Note: the PDK is modified. The flow below ran on IHP SG13G2 with a modified .lib file, in which the cells' delays, pin capacitances and power were randomly rescaled. The results are therefore not those of the original IHP SG13G2. The other PDK files (.lef, .gds, wire RC) are unchanged.

**config.mk**
```make
export PLATFORM = ihp-sg13g2
export DESIGN_NAME = branch_sequencer
export DESIGN_NICKNAME = d
export VERILOG_FILES = /design/src/rtl/branch_sequencer.sv
export SDC_FILE = /design/constraint.sdc
export NUM_CORES = 1
export LEC_CHECK = 0
export ABC_AREA = 1
export BUFFER_PORTS_ARGS = -buffer_cell sg13g2_buf_2
export CORE_AREA = 18 18 81 84
export CTS_BUF_LIST = sg13g2_buf_2
export DETAILED_ROUTE_END_ITERATION = 8
export DIE_AREA = 0 0 99 102
export GPL_ROUTABILITY_DRIVEN = 0
export LIB_FILES = /design/modified/sg13g2_stdcell_typ_1p20V_25C.lib
export MAX_ROUTING_LAYER = Metal4
export SLEW_MARGIN = 20
export SYNTH_ARGS = -nofsm -noshare
export SYNTH_HDL_FRONTEND = slang
export SYNTH_SLANG_ARGS = --single-unit
```
**constraint.sdc**
```tcl
create_clock -name Clock -period 1.5 [get_ports Clock]
set_clock_uncertainty 0.1 [all_clocks]
set_input_delay 0.075 -clock Clock [delete_from_list [all_inputs] [get_ports Clock]]
set_output_delay 0.075 -clock Clock [all_outputs]
set_load 0.005 [all_outputs]
```
**src/rtl/branch_sequencer.sv**
```systemverilog
// Fetch + conditional-branch control sequencer: drives T0-T6 strobes and gates PCin in T6.
// Optional macro BRANCH_SKIP_NOT_TAKEN_EN: not-taken branches jump T3 -> DONE.
module branch_sequencer #(
    parameter int unsigned DATA_WIDTH = 32,
    parameter logic [4:0]  BRANCH_OP  = 5'b10010,
    parameter int unsigned C2_LSB     = 19
) (
    input  logic                  Clock,
    input  logic                  Clear,
    input  logic                  start,
    input  logic                  mem_ready,
    input  logic [31:0]           ir_in,
    input  logic [DATA_WIDTH-1:0] bus_in,
    output logic                  PCout,
    output logic                  MARin,
    output logic                  Read,
    output logic                  MDRin,
    output logic                  IncPC,
    output logic                  IRin,
    output logic                  Gra,
    output logic                  Rout,
    output logic                  CONin,
    output logic                  Yin,
    output logic                  Cout,
    output logic                  Zin,
    output logic                  ZLOout,
    output logic                  PCin,
    output logic                  busy,
    output logic                  done,
    output logic                  taken,
    output logic                  illegal
);

    typedef enum logic [3:0] {
        StIdle = 4'd0,
        StT0   = 4'd1,
        StT1   = 4'd2,
        StT2   = 4'd3,
        StT3   = 4'd4,
        StT4   = 4'd5,
        StT5   = 4'd6,
        StT6   = 4'd7,
        StDone = 4'd8
    } state_e;

    state_e     r_state;
    state_e     w_state_next;
    logic       r_con;
    logic       r_illegal;
    logic [1:0] w_c2;
    logic       w_opcode_ok;
    logic       w_cond;
    logic       w_ir_unused;

    assign w_c2        = ir_in[C2_LSB+1:C2_LSB];
    assign w_opcode_ok = (ir_in[31:27] == BRANCH_OP);
    // Only the opcode and C2 fields are decoded here; the rest belongs to the datapath.
    assign w_ir_unused = ^ir_in;

    always_comb begin
        w_cond = 1'b0;
        case (w_c2)
            2'b00:   w_cond = (bus_in == '0);
            2'b01:   w_cond = (bus_in != '0);
            2'b10:   w_cond = ~bus_in[DATA_WIDTH-1];
            2'b11:   w_cond = bus_in[DATA_WIDTH-1];
            default: w_cond = 1'b0;
        endcase
    end

    always_comb begin
        w_state_next = r_state;
        case (r_state)
            StIdle: begin
                if (start) begin
                    w_state_next = StT0;
                end
            end
            StT0: w_state_next = StT1;
            StT1: begin
                if (mem_ready) begin
                    w_state_next = StT2;
                end
            end
            StT2: w_state_next = StT3;
            StT3: begin
                if (!w_opcode_ok) begin
                    w_state_next = StIdle;
                end else begin
`ifdef BRANCH_SKIP_NOT_TAKEN_EN
                    w_state_next = w_cond ? StT4 : StDone;
`else
                    w_state_next = StT4;
`endif
                end
            end
            StT4:    w_state_next = StT5;
            StT5:    w_state_next = StT6;
            StT6:    w_state_next = StDone;
            StDone:  w_state_next = StIdle;
            default: w_state_next = StIdle;
        endcase
    end

    always_ff @(posedge Clock or posedge Clear) begin
        if (Clear) begin
            r_state   <= StIdle;
            r_con     <= 1'b0;
            r_illegal <= 1'b0;
        end else begin
            r_state   <= w_state_next;
            r_illegal <= (r_state == StT3) && !w_opcode_ok;
            // An illegal opcode leaves the previous branch result visible on taken.
            if ((r_state == StT3) && w_opcode_ok) begin
                r_con <= w_cond;
            end
        end
    end

    always_comb begin
        PCout  = 1'b0;
        MARin  = 1'b0;
        Read   = 1'b0;
        MDRin  = 1'b0;
        IncPC  = 1'b0;
        IRin   = 1'b0;
        Gra    = 1'b0;
        Rout   = 1'b0;
        CONin  = 1'b0;
        Yin    = 1'b0;
        Cout   = 1'b0;
        Zin    = 1'b0;
        ZLOout = 1'b0;
        PCin   = 1'b0;
        done   = 1'b0;
        case (r_state)
            StT0: begin
                PCout = 1'b1;
                MARin = 1'b1;
            end
            StT1: begin
                Read  = 1'b1;
                MDRin = 1'b1;
                PCin  = 1'b1;
                IncPC = 1'b1;
            end
            StT2: IRin = 1'b1;
            StT3: begin
                Gra   = 1'b1;
                Rout  = 1'b1;
                CONin = 1'b1;
            end
            StT4: begin
                PCout = 1'b1;
                Yin   = 1'b1;
            end
            StT5: begin
                Cout = 1'b1;
                Zin  = 1'b1;
            end
            StT6: begin
                ZLOout = 1'b1;
                PCin   = r_con;
            end
            StDone:  done = 1'b1;
            default: ;
        endcase
    end

    assign busy    = (r_state != StIdle);
    assign taken   = r_con;
    assign illegal = r_illegal;

endmodule

```
**ihp-sg13g2_excerpts/config.mk**
```make
# From ihp-sg13g2/config.mk (excerpt)
# The design's config.mk overrides what is set with ?=.
export DONT_USE_CELLS += \
sg13g2_lgcp_1 \
sg13g2_sighold \
sg13g2_slgcp_1 \
sg13g2_dfrbp_2
export MIN_ROUTING_LAYER    ?= Metal2
export MAX_ROUTING_LAYER    ?= Metal5
```
**ihp-sg13g2_excerpts/tech.lef**
```lef
# From ihp-sg13g2/lef/sg13g2_tech.lef (excerpt)
LAYER Metal1
  TYPE ROUTING ;
  DIRECTION HORIZONTAL ;
  PITCH 0.42 ;
  WIDTH 0.16 ;
END Metal1
LAYER Metal2
  TYPE ROUTING ;
  DIRECTION VERTICAL ;
  PITCH 0.48 ;
  WIDTH 0.20 ;
END Metal2
LAYER Metal3
  TYPE ROUTING ;
  DIRECTION HORIZONTAL ;
  PITCH 0.42 ;
  WIDTH 0.20 ;
END Metal3
LAYER Metal4
  TYPE ROUTING ;
  DIRECTION VERTICAL ;
  PITCH 0.48 ;
  WIDTH 0.20 ;
END Metal4
LAYER Metal5
  TYPE ROUTING ;
  DIRECTION HORIZONTAL ;
  PITCH 0.42 ;
  WIDTH 0.20 ;
END Metal5
# From ihp-sg13g2/lef/sg13g2_stdcell.lef (excerpt)
SITE CoreSite
  CLASS CORE ;
  SIZE 0.48 BY 3.78 ;
END CoreSite
```
**ihp-sg13g2_excerpts/setRC.tcl**
```tcl
# From ihp-sg13g2/setRC.tcl (excerpt)
# Resistance in kohm and capacitance in pF, per um of wire. Final timing uses extracted values instead.
set_layer_rc -layer Metal2 -resistance 2.53519E-03 -capacitance 1.69121E-04
set_layer_rc -layer Metal3 -resistance 1.54329E-03 -capacitance 1.82832E-04
set_layer_rc -layer Metal4 -resistance 6.31424E-04 -capacitance 1.66454E-04
set_layer_rc -layer Metal5 -resistance 6.84051E-04 -capacitance 8.57431E-05
set_wire_rc -signal -resistance 2.07259E-03 -capacitance 1.73072E-04
set_wire_rc -clock -resistance 2.48603E-03 -capacitance 1.44812E-04
```
**ihp-sg13g2_excerpts/modified/cells.lib**
```liberty
/* modified .lib: these are not the original PDK's values */
/* An excerpt, not the whole library; the values are the modified ones that the flow read. It holds,
   for a selection of cell families, the type with the most instances after synthesis. It also
   covers part of the worst setup path after synthesis. Delay tables are given for some arcs of that
   path, cut to the rows and columns near its slews and loads. Further tables are examples, with
   their first few index points only. Other cells, attributes and tables are omitted. */
/* /design/modified/sg13g2_stdcell_typ_1p20V_25C.lib (modified) */
library (sg13g2_stdcell_typ_1p20V_25C) {
  delay_model : table_lookup;
  capacitive_load_unit (1,pf);
  leakage_power_unit : "1pW";
  time_unit : "1ns";
  voltage_unit : "1V";
  input_threshold_pct_fall : 50;
  input_threshold_pct_rise : 50;
  nom_voltage : 1.2;
  output_threshold_pct_fall : 50;
  output_threshold_pct_rise : 50;
  slew_lower_threshold_pct_fall : 20;
  slew_lower_threshold_pct_rise : 20;
  slew_upper_threshold_pct_fall : 80;
  slew_upper_threshold_pct_rise : 80;
  power_lut_template (POWER_7x7ds1) {
    variable_1 : input_transition_time;
    variable_2 : total_output_net_capacitance;
  }
  lu_table_template (TIMING_DELAY_7x7ds1) {
    variable_1 : input_net_transition;
    variable_2 : total_output_net_capacitance;
  }
  power_lut_template (passive_POWER_7x1ds1) {
    variable_1 : input_transition_time;
  }
  cell (sg13g2_a21oi_1) {
    area : 9.072;
    cell_leakage_power : 108.753;
    pin (Y) {
      direction : "output";
      function : "!((A1*A2)+B1)";
      timing () {
        related_pin : "A1";
        timing_sense : negative_unate;
        timing_type : combinational;
        cell_rise (TIMING_DELAY_7x7ds1) {
          index_1 ("0.0186, 0.0966, 0.174");
          index_2 ("0.001, 0.0234");
          values ( \
            "0.0520703, 0.19836", \
            "0.0806391, 0.23439", \
            "0.0962776, 0.264682" \
          );
        }
      }
    }
    pin (A1) {
      direction : "input";
      capacitance : 0.00295364;
    }
    pin (A2) {
      direction : "input";
      capacitance : 0.0029885;
    }
    pin (B1) {
      direction : "input";
      capacitance : 0.00282072;
    }
  }
  cell (sg13g2_buf_1) {
    area : 7.2576;
    cell_leakage_power : 63.9839;
    pin (X) {
      direction : "output";
      function : "A";
      timing () {
        related_pin : "A";
        timing_sense : positive_unate;
        timing_type : combinational;
        cell_rise (TIMING_DELAY_7x7ds1) {
          index_1 ("0.0186, 0.0966, 0.174");
          index_2 ("0.001, 0.0234");
          values ( \
            "0.0472159, 0.109549", \
            "0.0788256, 0.141767", \
            "0.0985986, 0.16224" \
          );
        }
      }
    }
    pin (A) {
      direction : "input";
      capacitance : 0.00172018;
    }
  }
  cell (sg13g2_dfrbpq_1) {
    area : 48.9888;
    cell_leakage_power : 255.258;
    pin (Q) {
      direction : "output";
      function : "IQ";
      timing () {
        related_pin : "CLK";
        timing_sense : non_unate;
        timing_type : rising_edge;
        cell_fall (TIMING_DELAY_7x7ds1) {
          index_1 ("0.0186, 0.0966, 0.174");
          index_2 ("0.001, 0.0234");
          values ( \
            "0.191313, 0.259306", \
            "0.237949, 0.306098", \
            "0.269299, 0.337413" \
          );
        }
      }
    }
    pin (CLK) {
      direction : "input";
      capacitance : 0.00224344;
      internal_power () {
        rise_power (passive_POWER_7x1ds1) {
          index_1 ("0.0186, 0.0966, 0.174");
          values ( \
            "0.0100526, 0.00970106, 0.00972508" \
          );
        }
      }
    }
    pin (D) {
      direction : "input";
      capacitance : 0.00114989;
    }
    pin (RESET_B) {
      direction : "input";
      capacitance : 0.00412019;
    }
    ff (IQ,IQN) {
      clear : "RESET_B'";
      clocked_on : "CLK";
      next_state : "D";
    }
  }
  cell (sg13g2_inv_1) {
    area : 5.4432;
    cell_leakage_power : 30.8716;
    pin (Y) {
      direction : "output";
      function : "!(A)";
      timing () {
        related_pin : "A";
        timing_sense : negative_unate;
        timing_type : combinational;
        cell_rise (TIMING_DELAY_7x7ds1) {
          index_1 ("0.0186, 0.0966");
          index_2 ("0.001, 0.0234, 0.039");
          values ( \
            "0.0292019, 0.120554, 0.181955", \
            "0.0565634, 0.180878, 0.244726" \
          );
        }
      }
    }
    pin (A) {
      direction : "input";
      capacitance : 0.00206456;
    }
  }
  cell (sg13g2_nand2_1) {
    area : 7.2576;
    cell_leakage_power : 41.4353;
    pin (Y) {
      direction : "output";
      function : "!(A*B)";
      internal_power () {
        related_pin : "B";
        rise_power (POWER_7x7ds1) {
          index_1 ("0.0186, 0.0966");
          index_2 ("0.001, 0.0234, 0.039");
          values ( \
            "0.00245523, 0.00264093, 0.00260987", \
            "0.00226322, 0.00246959, 0.00247613" \
          );
        }
      }
    }
    pin (A) {
      direction : "input";
      capacitance : 0.00251076;
    }
    pin (B) {
      direction : "input";
      capacitance : 0.00259096;
    }
  }
  cell (sg13g2_nand2_2) {
    area : 10.8864;
    pin (Y) {
      direction : "output";
      function : "!(A*B)";
      timing () {
        related_pin : "B";
        timing_sense : negative_unate;
        timing_type : combinational;
        cell_fall (TIMING_DELAY_7x7ds1) {
          index_1 ("0.0186, 0.0966");
          index_2 ("0.001, 0.0468");
          values ( \
            "0.0409186, 0.162486", \
            "0.0699737, 0.207587" \
          );
        }
      }
    }
    pin (A) {
      direction : "input";
      capacitance : 0.00486471;
    }
    pin (B) {
      direction : "input";
      capacitance : 0.00497042;
    }
  }
  cell (sg13g2_nor2_2) {
    area : 10.8864;
    cell_leakage_power : 107.81;
    pin (Y) {
      direction : "output";
      function : "!(A+B)";
      timing () {
        related_pin : "A";
        timing_sense : negative_unate;
        timing_type : combinational;
        cell_rise (TIMING_DELAY_7x7ds1) {
          index_1 ("0.0186, 0.0966");
          index_2 ("0.001, 0.0234");
          values ( \
            "0.0429401, 0.115761", \
            "0.0683736, 0.149219" \
          );
        }
      }
      internal_power () {
        related_pin : "B";
        rise_power (POWER_7x7ds1) {
          index_1 ("0.0186, 0.0966, 0.174");
          index_2 ("0.001, 0.0234");
          values ( \
            "0.00327482, 0.0038977", \
            "0.00323762, 0.00345942", \
            "0.00348956, 0.00340789" \
          );
        }
      }
    }
    pin (A) {
      direction : "input";
      capacitance : 0.00429446;
    }
    pin (B) {
      direction : "input";
      capacitance : 0.0041472;
    }
  }
  cell (sg13g2_nor2b_2) {
    area : 12.7008;
    pin (Y) {
      direction : "output";
      function : "!(A+!B_N)";
      timing () {
        related_pin : "B_N";
        timing_sense : positive_unate;
        timing_type : combinational;
        cell_rise (TIMING_DELAY_7x7ds1) {
          index_1 ("0.0186, 0.0966");
          index_2 ("0.001, 0.0468");
          values ( \
            "0.0856275, 0.23324", \
            "0.127077, 0.274818" \
          );
        }
      }
    }
    pin (A) {
      direction : "input";
      capacitance : 0.00419702;
    }
    pin (B_N) {
      direction : "input";
      capacitance : 0.00198355;
    }
  }
  cell (sg13g2_nor3_2) {
    area : 16.3296;
    pin (Y) {
      direction : "output";
      function : "!(A+B+C)";
      timing () {
        related_pin : "A";
        timing_sense : negative_unate;
        timing_type : combinational;
        cell_rise (TIMING_DELAY_7x7ds1) {
          index_1 ("0.0186, 0.0966, 0.174");
          index_2 ("0.001, 0.0468, 0.078");
          values ( \
            "0.0761042, 0.299219, 0.448894", \
            "0.103431, 0.329039, 0.479256", \
            "0.119655, 0.352733, 0.502992" \
          );
        }
      }
    }
    pin (A) {
      direction : "input";
      capacitance : 0.00426217;
    }
    pin (B) {
      direction : "input";
      capacitance : 0.00425633;
    }
    pin (C) {
      direction : "input";
      capacitance : 0.00412317;
    }
  }
  cell (sg13g2_o21ai_1) {
    area : 9.072;
    cell_leakage_power : 127.906;
    pin (Y) {
      direction : "output";
      function : "!((A1+A2)*B1)";
      timing () {
        related_pin : "A1";
        timing_sense : negative_unate;
        timing_type : combinational;
        cell_rise (TIMING_DELAY_7x7ds1) {
          index_1 ("0.0186, 0.0966");
          index_2 ("0.001, 0.0234, 0.039");
          values ( \
            "0.0735256, 0.24599, 0.364082", \
            "0.104883, 0.281635, 0.400039" \
          );
        }
      }
    }
    pin (A1) {
      direction : "input";
      capacitance : 0.00266352;
    }
    pin (A2) {
      direction : "input";
      capacitance : 0.00263907;
    }
    pin (B1) {
      direction : "input";
      capacitance : 0.00253561;
    }
  }
  cell (sg13g2_or3_1) {
    area : 12.7008;
    cell_leakage_power : 81.6884;
    pin (X) {
      direction : "output";
      function : "(A+B+C)";
      timing () {
        related_pin : "A";
        timing_sense : positive_unate;
        timing_type : combinational;
        cell_rise (TIMING_DELAY_7x7ds1) {
          index_1 ("0.0186, 0.0966");
          index_2 ("0.001, 0.0234, 0.039");
          values ( \
            "0.0484173, 0.0991478, 0.13193", \
            "0.0790815, 0.130108, 0.16286" \
          );
        }
      }
    }
    pin (A) {
      direction : "input";
      capacitance : 0.00194567;
    }
    pin (B) {
      direction : "input";
      capacitance : 0.00189572;
    }
    pin (C) {
      direction : "input";
      capacitance : 0.00180231;
    }
  }
}
```
The following results are with the modified .lib, not the original.
### Word level (Yosys, flattened, before mapping)

Cells that the tools add are included.

| word-level totals | value |
|---|---|
| register bits after elaboration | 6 |
| input port bits | 68 |
| output and inout port bits | 18 |
| logic and storage cells | 43 |

| cells by class | value |
|---|---|
| equality and inequality tests | 14 |
| muxes and demuxes | 15 |
| bitwise operators | 1 |
| reductions and logical operators | 10 |

Operators by type and width:

| operator | number |
|---|---|
| 32-bit logical NOT | 1 |
| 4-bit one-hot mux with 8 select lines | 1 |
| 32-bit nonzero test | 1 |
| 4-bit by 3-bit == test with 1-bit output (second input constant) | 4 |
| 1-bit 2-to-1 mux | 9 |
| 4-bit by 2-bit == test with 1-bit output (second input constant) | 2 |
| 4-bit 2-to-1 mux | 2 |
| 5-bit == test (second input constant) | 1 |
| 2-bit == test (second input constant) | 2 |
| 4-bit by 1-bit == test with 1-bit output (second input constant) | 1 |
| 4-bit == test (second input constant) | 1 |
| 4-bit logical NOT | 1 |
| 2-bit inequality test (second input constant) | 2 |
| 1-bit one-hot mux with 4 select lines | 1 |
| 4-bit nonzero test | 1 |
| 3-bit 2-to-1 mux | 1 |
| 2-bit by 1-bit == test with 1-bit output (second input constant) | 1 |
| 1-bit logical AND | 2 |
| 2-bit logical NOT | 1 |
| 1-bit one-hot mux with 2 select lines | 1 |
| 2-bit AND reduction | 1 |
| 2-bit OR reduction | 1 |
| 1-bit logical NOT | 1 |
| 1-bit NOT | 1 |

### Logic depth before layout (Yosys ltp)

| depth | value |
|---|---|
| depth after elaboration | 3 |
| depth in mapped cells | 9 |
| mapped depth without buffers | 9 |

### Worst setup path after synthesis

Ideal clock, no wire load.

| timing path | value |
|---|---|
| kind | register to register |
| from | reg r_state[1] |
| to | reg r_con (netlist: taken) |
| library setup time | 0.147 ns |
| arrival | 0.742 ns |
| required time | 1.253 ns |
| path slack | 0.511 ns |
| cell stages (with the launch flop) | 6 |
| buffers on the path | 0 |
| period minus slack after synthesis | 0.989 ns |
| path through | dfrbpq_1 -> nor2_2 -> nor2b_2 -> nand2_2 -> nor3_2 -> nor2b_2 |

| between the ends | value |
|---|---|
| longest elaborated chain between the ends | 2 |

Ends and longest elaborated chain:

| element | line | text |
|---|---|---|
| start: declaration | 46 | `state_e r_state;` |
| start signal: assignment | 107 | `r_state <= StIdle;` |
| start signal: assignment | 111 | `r_state <= w_state_next;` |
| 4-bit by 3-bit == test with 1-bit output | 114 | `if ((r_state == StT3) && w_opcode_ok) begin` |
| 1-bit logical AND | 114 |  |
| end signal: assignment | 115 | `r_con <= w_cond;` |
| end: declaration | 48 | `logic r_con;` |

Every way passes these cells.
A chain may end at the register's enable or synchronous reset.

### Worst setup path in the final report

| timing path | value |
|---|---|
| from | reg r_state[1] |
| to | out PCin |

| between the ends | value |
|---|---|
| longest elaborated chain between the ends | 2 |
| elaborated cells between the ends (all ways) | 3 |
| those cells by class | 2 x eq/ne; 1 x mux |

Ends and longest elaborated chain:

| element | line | text |
|---|---|---|
| 4-bit by 3-bit == test with 1-bit output / 4-bit by 2-bit == test with 1-bit output (equally long branches) | 136 | `case (r_state)` |
| 1-bit one-hot mux with 2 select lines * | 136 |  |
| end: declaration | 27 | `output logic PCin,` |

Mark *: on every way between the ends. The rest lies on a longest branch, timed or not.

### The excerpt's cells in the synthesized netlist

Cells by type:

| library cell | number | area of all instances (um^2) |
|---|---|---|
| nor2_2 | 11 | 119.8 |
| nand2_1 | 9 | 65.3 |
| dfrbpq_1 | 6 | 293.9 |
| buf_1 | 5 | 36.3 |
| nand2_2 | 4 | 43.5 |
| inv_1 | 4 | 21.8 |
| nor3_2 | 3 | 49.0 |
| nor2b_2 | 3 | 38.1 |
| a21oi_1 | 2 | 18.1 |
| or3_1 | 1 | 12.7 |
| o21ai_1 | 1 | 9.1 |
| other types (12) | 33 | 303.0 |
| total | 82 | 1010.6 |

### Worst setup path after synthesis, arc by arc

Ideal clock, no wire load.

| launch | value |
|---|---|
| kind | register to register |
| launch clock arrival | 0.0000 ns |

Arc by arc:

| library cell | arc | transitions | input slew (ns) | output load (pF) | cell delay (ns) |
|---|---|---|---|---|---|
| dfrbpq_1 | CLK->Q | rise->fall | 0.0000 | 0.0190 | 0.2348 |
| nor2_2 | A->Y | fall->rise | 0.0820 | 0.0075 | 0.0866 |
| nor2b_2 | B_N->Y | rise->rise | 0.0660 | 0.0154 | 0.1572 |
| nand2_2 | B->Y | rise->fall | 0.0944 | 0.0146 | 0.1098 |
| nor3_2 | A->Y | fall->rise | 0.0892 | 0.0043 | 0.1172 |
| nor2b_2 | A->Y | rise->fall | 0.0734 | 0.0012 | 0.0369 |

| at the end point | value |
|---|---|
| arrival | 0.7425 ns |
| required time | 1.2530 ns |
| path slack | 0.5106 ns |

The following results are with the modified .lib, not the original.
==> qor.csv <==
stage,metric,value,unit
sta,slew at the pin closest to its max-slew limit,0.183,ns
worst_setup_path,critical path arrival,0.98,ns
sta,final period demand of the worst path,1.15,ns
power_and_ir_drop,power consumption,0.716,mW
min_path,hold path startpoint,ir_in[27],
logic_synthesis,share of Yosys cell area claimed by the top area cell type,29.1,%
final_layout,fraction of final layout cells sized beyond drive strength 1,64.3,%
cts,post-cts hold buffer count,0,
die,die span in y,102,um
routing,DRC,0,
worst_setup_path,WP buf/inv,3,
worst_setup_path,WP data required,1.32,ns
sta,count of final hold-check violations,0,
die,n_taps,0,
die,width of the chip,99,um
global_routing,via count of the first global-routing pass,748,
logic_synthesis,sequential element share of the synthesized area,29.1,%
routing,First DRT Iteration DRCs,40,
power_and_ir_drop,power density relative to cell area,463,nW/um^2
routing,Detail Route Antenna Nets,0,
routing,routed length per placed instance,22.3,um
logic_synthesis,number of cells produced by synthesis,82,
final_layout,synthesis-to-layout area growth,53.0,%
global_routing,number of antenna violations at the first check in global routing,0,
sta,max-slew violation total from the final report,0,
logic_synthesis,count of synthesis-stage warnings from yosys,1,
sta,relative slew slack,92.7,%
routing,detailed-router iteration count before antenna repair,4,
placement,PortBufs,60,
logic_synthesis,number of storage elements in the synthesis netlist,6,
final_layout,Layout Nets,210,
sta,setup violators final,0,
min_path,hold-critical path endpoint,illegal$_DFF_PP0_,
global_routing,maximum number of pins on one net before global-route repair,7,
worst_setup_path,type of element capturing the critical path,primary output,
cts,clock-pin slew on the worst setup and hold paths,0.03,ns
die,Starting Density,25.2,%
cts,number of buffers on the longest clock path,2,
die,number of primary I/O pins,86,
worst_setup_path,sort of element at the start of the critical path,register,
job,Max Cap Viol,0,
final_layout,"commonest cells after routing, fill and taps aside","sg13g2_buf_2 (63), sg13g2_nor2_2 (11), sg13g2_nor2_1 (11)",
run_status,outcome,"complete, no violations",
worst_setup_path,launch point of the worst reg-to-reg path,r_state[1]$_DFFE_PP0P_,
final_layout,"final std cell area, no fill",1550,um^2
cts,Root Buffer Master,sg13g2_buf_2,
worst_setup_path,Reg2Reg Capture Point,r_state[0]$_DFFE_PP0P_,
logic_synthesis,top cell type by total area after synthesis,sg13g2_dfrbpq_1,
sta,TNS Setup,0,ns
cts,setup bufs post-CTS,0,
min_path,hold depth,3,
cts,TritonCTS clock tree,done,
worst_setup_path,Worst Reg-to-Reg Cells,7,
global_routing,gr usage total,6.06,%
die,area of the core,4010,um^2
logic_synthesis,Yosys cell types,23,
sta,max-fanout violation count,0,
sta,final-layout worst hold slack,0.0648,ns
placement,setup slack after placement,0.398,ns
worst_setup_path,cell with the largest stage delay on the worst path,sg13g2_dfrbpq_1,
power_and_ir_drop,highest ir drop seen on vdd,3.83,mV
worst_setup_path,flop-to-flop setup slack,0.39,ns
routing,via-per-instance ratio,4.56,
cts,worst-skew pair later-pin latency,0.13,ns
placement,sum of net half-perimeters after detailed placement,2.83,mm
cts,depth of the CTS H-tree,1,
final_layout,final-layout fill cell count,283,
global_routing,first-pass GRT wire length,4.80,mm
routing,via count of the routed design,639,
sta,Tcrit/Tclk final,76.8,%
worst_setup_path,"Largest stage delay, worst path",0.29,ns
cts,total CTS buffers,3,
worst_setup_path,maximum fanout along the worst path,5,
placement,Placed Area,1520,um^2
final_layout,number of antenna repair diodes,0,
worst_setup_path,path length in cells of the critical path,6,
power_and_ir_drop,leak pwr,133,nW
logic_synthesis,Mapped Avg Cell Area,12.3,um^2
sta,highest attainable clock frequency,0.868,GHz
global_routing,gr ovfl total,0,
worst_setup_path,"delay-heaviest family, CP",flip-flops,
logic_synthesis,area of the mapped netlist,1010,um^2
cts,number of resized instances in the post-cts repair step,0,
sta,setup repair after global routing missed its margin,no,
logic_synthesis,leading post-synthesis cells by cell area,"sg13g2_dfrbpq_1 (29%), sg13g2_nor2_2 (12%), sg13g2_nor2_1 (7.9%), sg13g2_nor3_1 (7.2%), sg13g2_nand2_1 (6.5%)",
worst_setup_path,cells along the critical path,"inv_4, nor3_2, inv_1, nor2_2, a21o_1, buf_2",
sta,"crit path setup slack, layout",0.348,ns
final_layout,multi-input gate area in the final layout,622,um^2
die,die area,10100,um^2
min_path,path category of the worst min-delay check,in -> reg,
routing,Final Routed Wirelength,3.12,mm
final_layout,Register Area,294,um^2
logic_synthesis,syn nets,150,
final_layout,most common library cell in the layout ignoring fill and taps,sg13g2_buf_2,
worst_setup_path,WS Path Type,reg -> out,
die,number of rows created at floorplan,17,
cts,Clock Sink Count,6,
## through the flow
stage / utilization (%) / std cells
finish: 38.6 / 140
global route: 38.6 / 140
CTS: 38.6 / 140
detailed placement: 37.9 / 137
global placement: 37.9 / 137
floorplan: - / 82
## report_power, final
part	switching, mW	internal [mW]	total [mW]
sequential	0.0381	0.269	0.308
combinational	0.158	0.182	0.340
clock	0.0309	0.0368	0.0678
total	0.227	0.488	0.716
## per-layer routing
layer | vias to the layer above | track usage, % | wire length (um) | part of all wire (%)
Metal1 | 376 | - | - | -
Metal2 | 261 | 10.3 | 1580 | 51
Metal3 | 2 | 7.51 | 1530 | 49
Metal4 | 0 | 0 | 5 | 0.16
Metal5 | - | - | 0 | 0
## logic make-up after synthesis
logic type	Yosys count	synth area share (%)
AND/OR/NAND/NOR	59	57.6
buffers and inverters	13	9.34
flip-flops	6	29.1
AO/OA/AOI/OAI	4	3.95
## tightest hold or removal path: stages
cell and delay, ns:
sg13g2_buf_2 0.05, sg13g2_nor4_2 0.04, sg13g2_nor2b_1 0.05
## synthesized netlist by cell type
master           number
sg13g2_a21o_1         1
sg13g2_a21oi_1        2
sg13g2_buf_1          5
sg13g2_dfrbpq_1       6
sg13g2_inv_1          4
sg13g2_inv_2          2
sg13g2_inv_4          2
sg13g2_nand2_1        9
sg13g2_nand2_2        4
sg13g2_nand2b_1       2
sg13g2_nand2b_2       1
sg13g2_nand3_1        1
sg13g2_nor2_1        11
sg13g2_nor2_2        11
sg13g2_nor2b_1        2
sg13g2_nor2b_2        3
sg13g2_nor3_1         8
sg13g2_nor3_2         3
sg13g2_nor4_1         1
sg13g2_nor4_2         1
sg13g2_o21ai_1        1
sg13g2_or2_1          1
sg13g2_or3_1          1
## state kept, by name, indices dropped and copies added, names as in the netlist
name	count
illegal	1
r_state	4
taken	1
## final cells by class
class                      instances  area share [%]
clock buffer                       3            1.76
multi-input combinational         63            40.3
inverter                           8            3.76
timing repair buffer              60            35.2
sequential                         6            19.0
## worst max path at each step
stage | startpoint | endpoint | slack, ns
after floorplan | r_state[1]$_DFFE_PP0P_ | taken$_DFFE_PP0P_ | 0.51
after global placement | r_state[1]$_DFFE_PP0P_ | taken$_DFFE_PP0P_ | 0.42
after detailed placement | r_state[1]$_DFFE_PP0P_ | r_state[0]$_DFFE_PP0P_ | 0.40
after CTS | r_state[1]$_DFFE_PP0P_ | PCin | 0.35
after global routing | r_state[1]$_DFFE_PP0P_ | r_state[0]$_DFFE_PP0P_ | 0.26
final | r_state[1]$_DFFE_PP0P_ | PCin | 0.35
(Power assumes the default switching activity.)
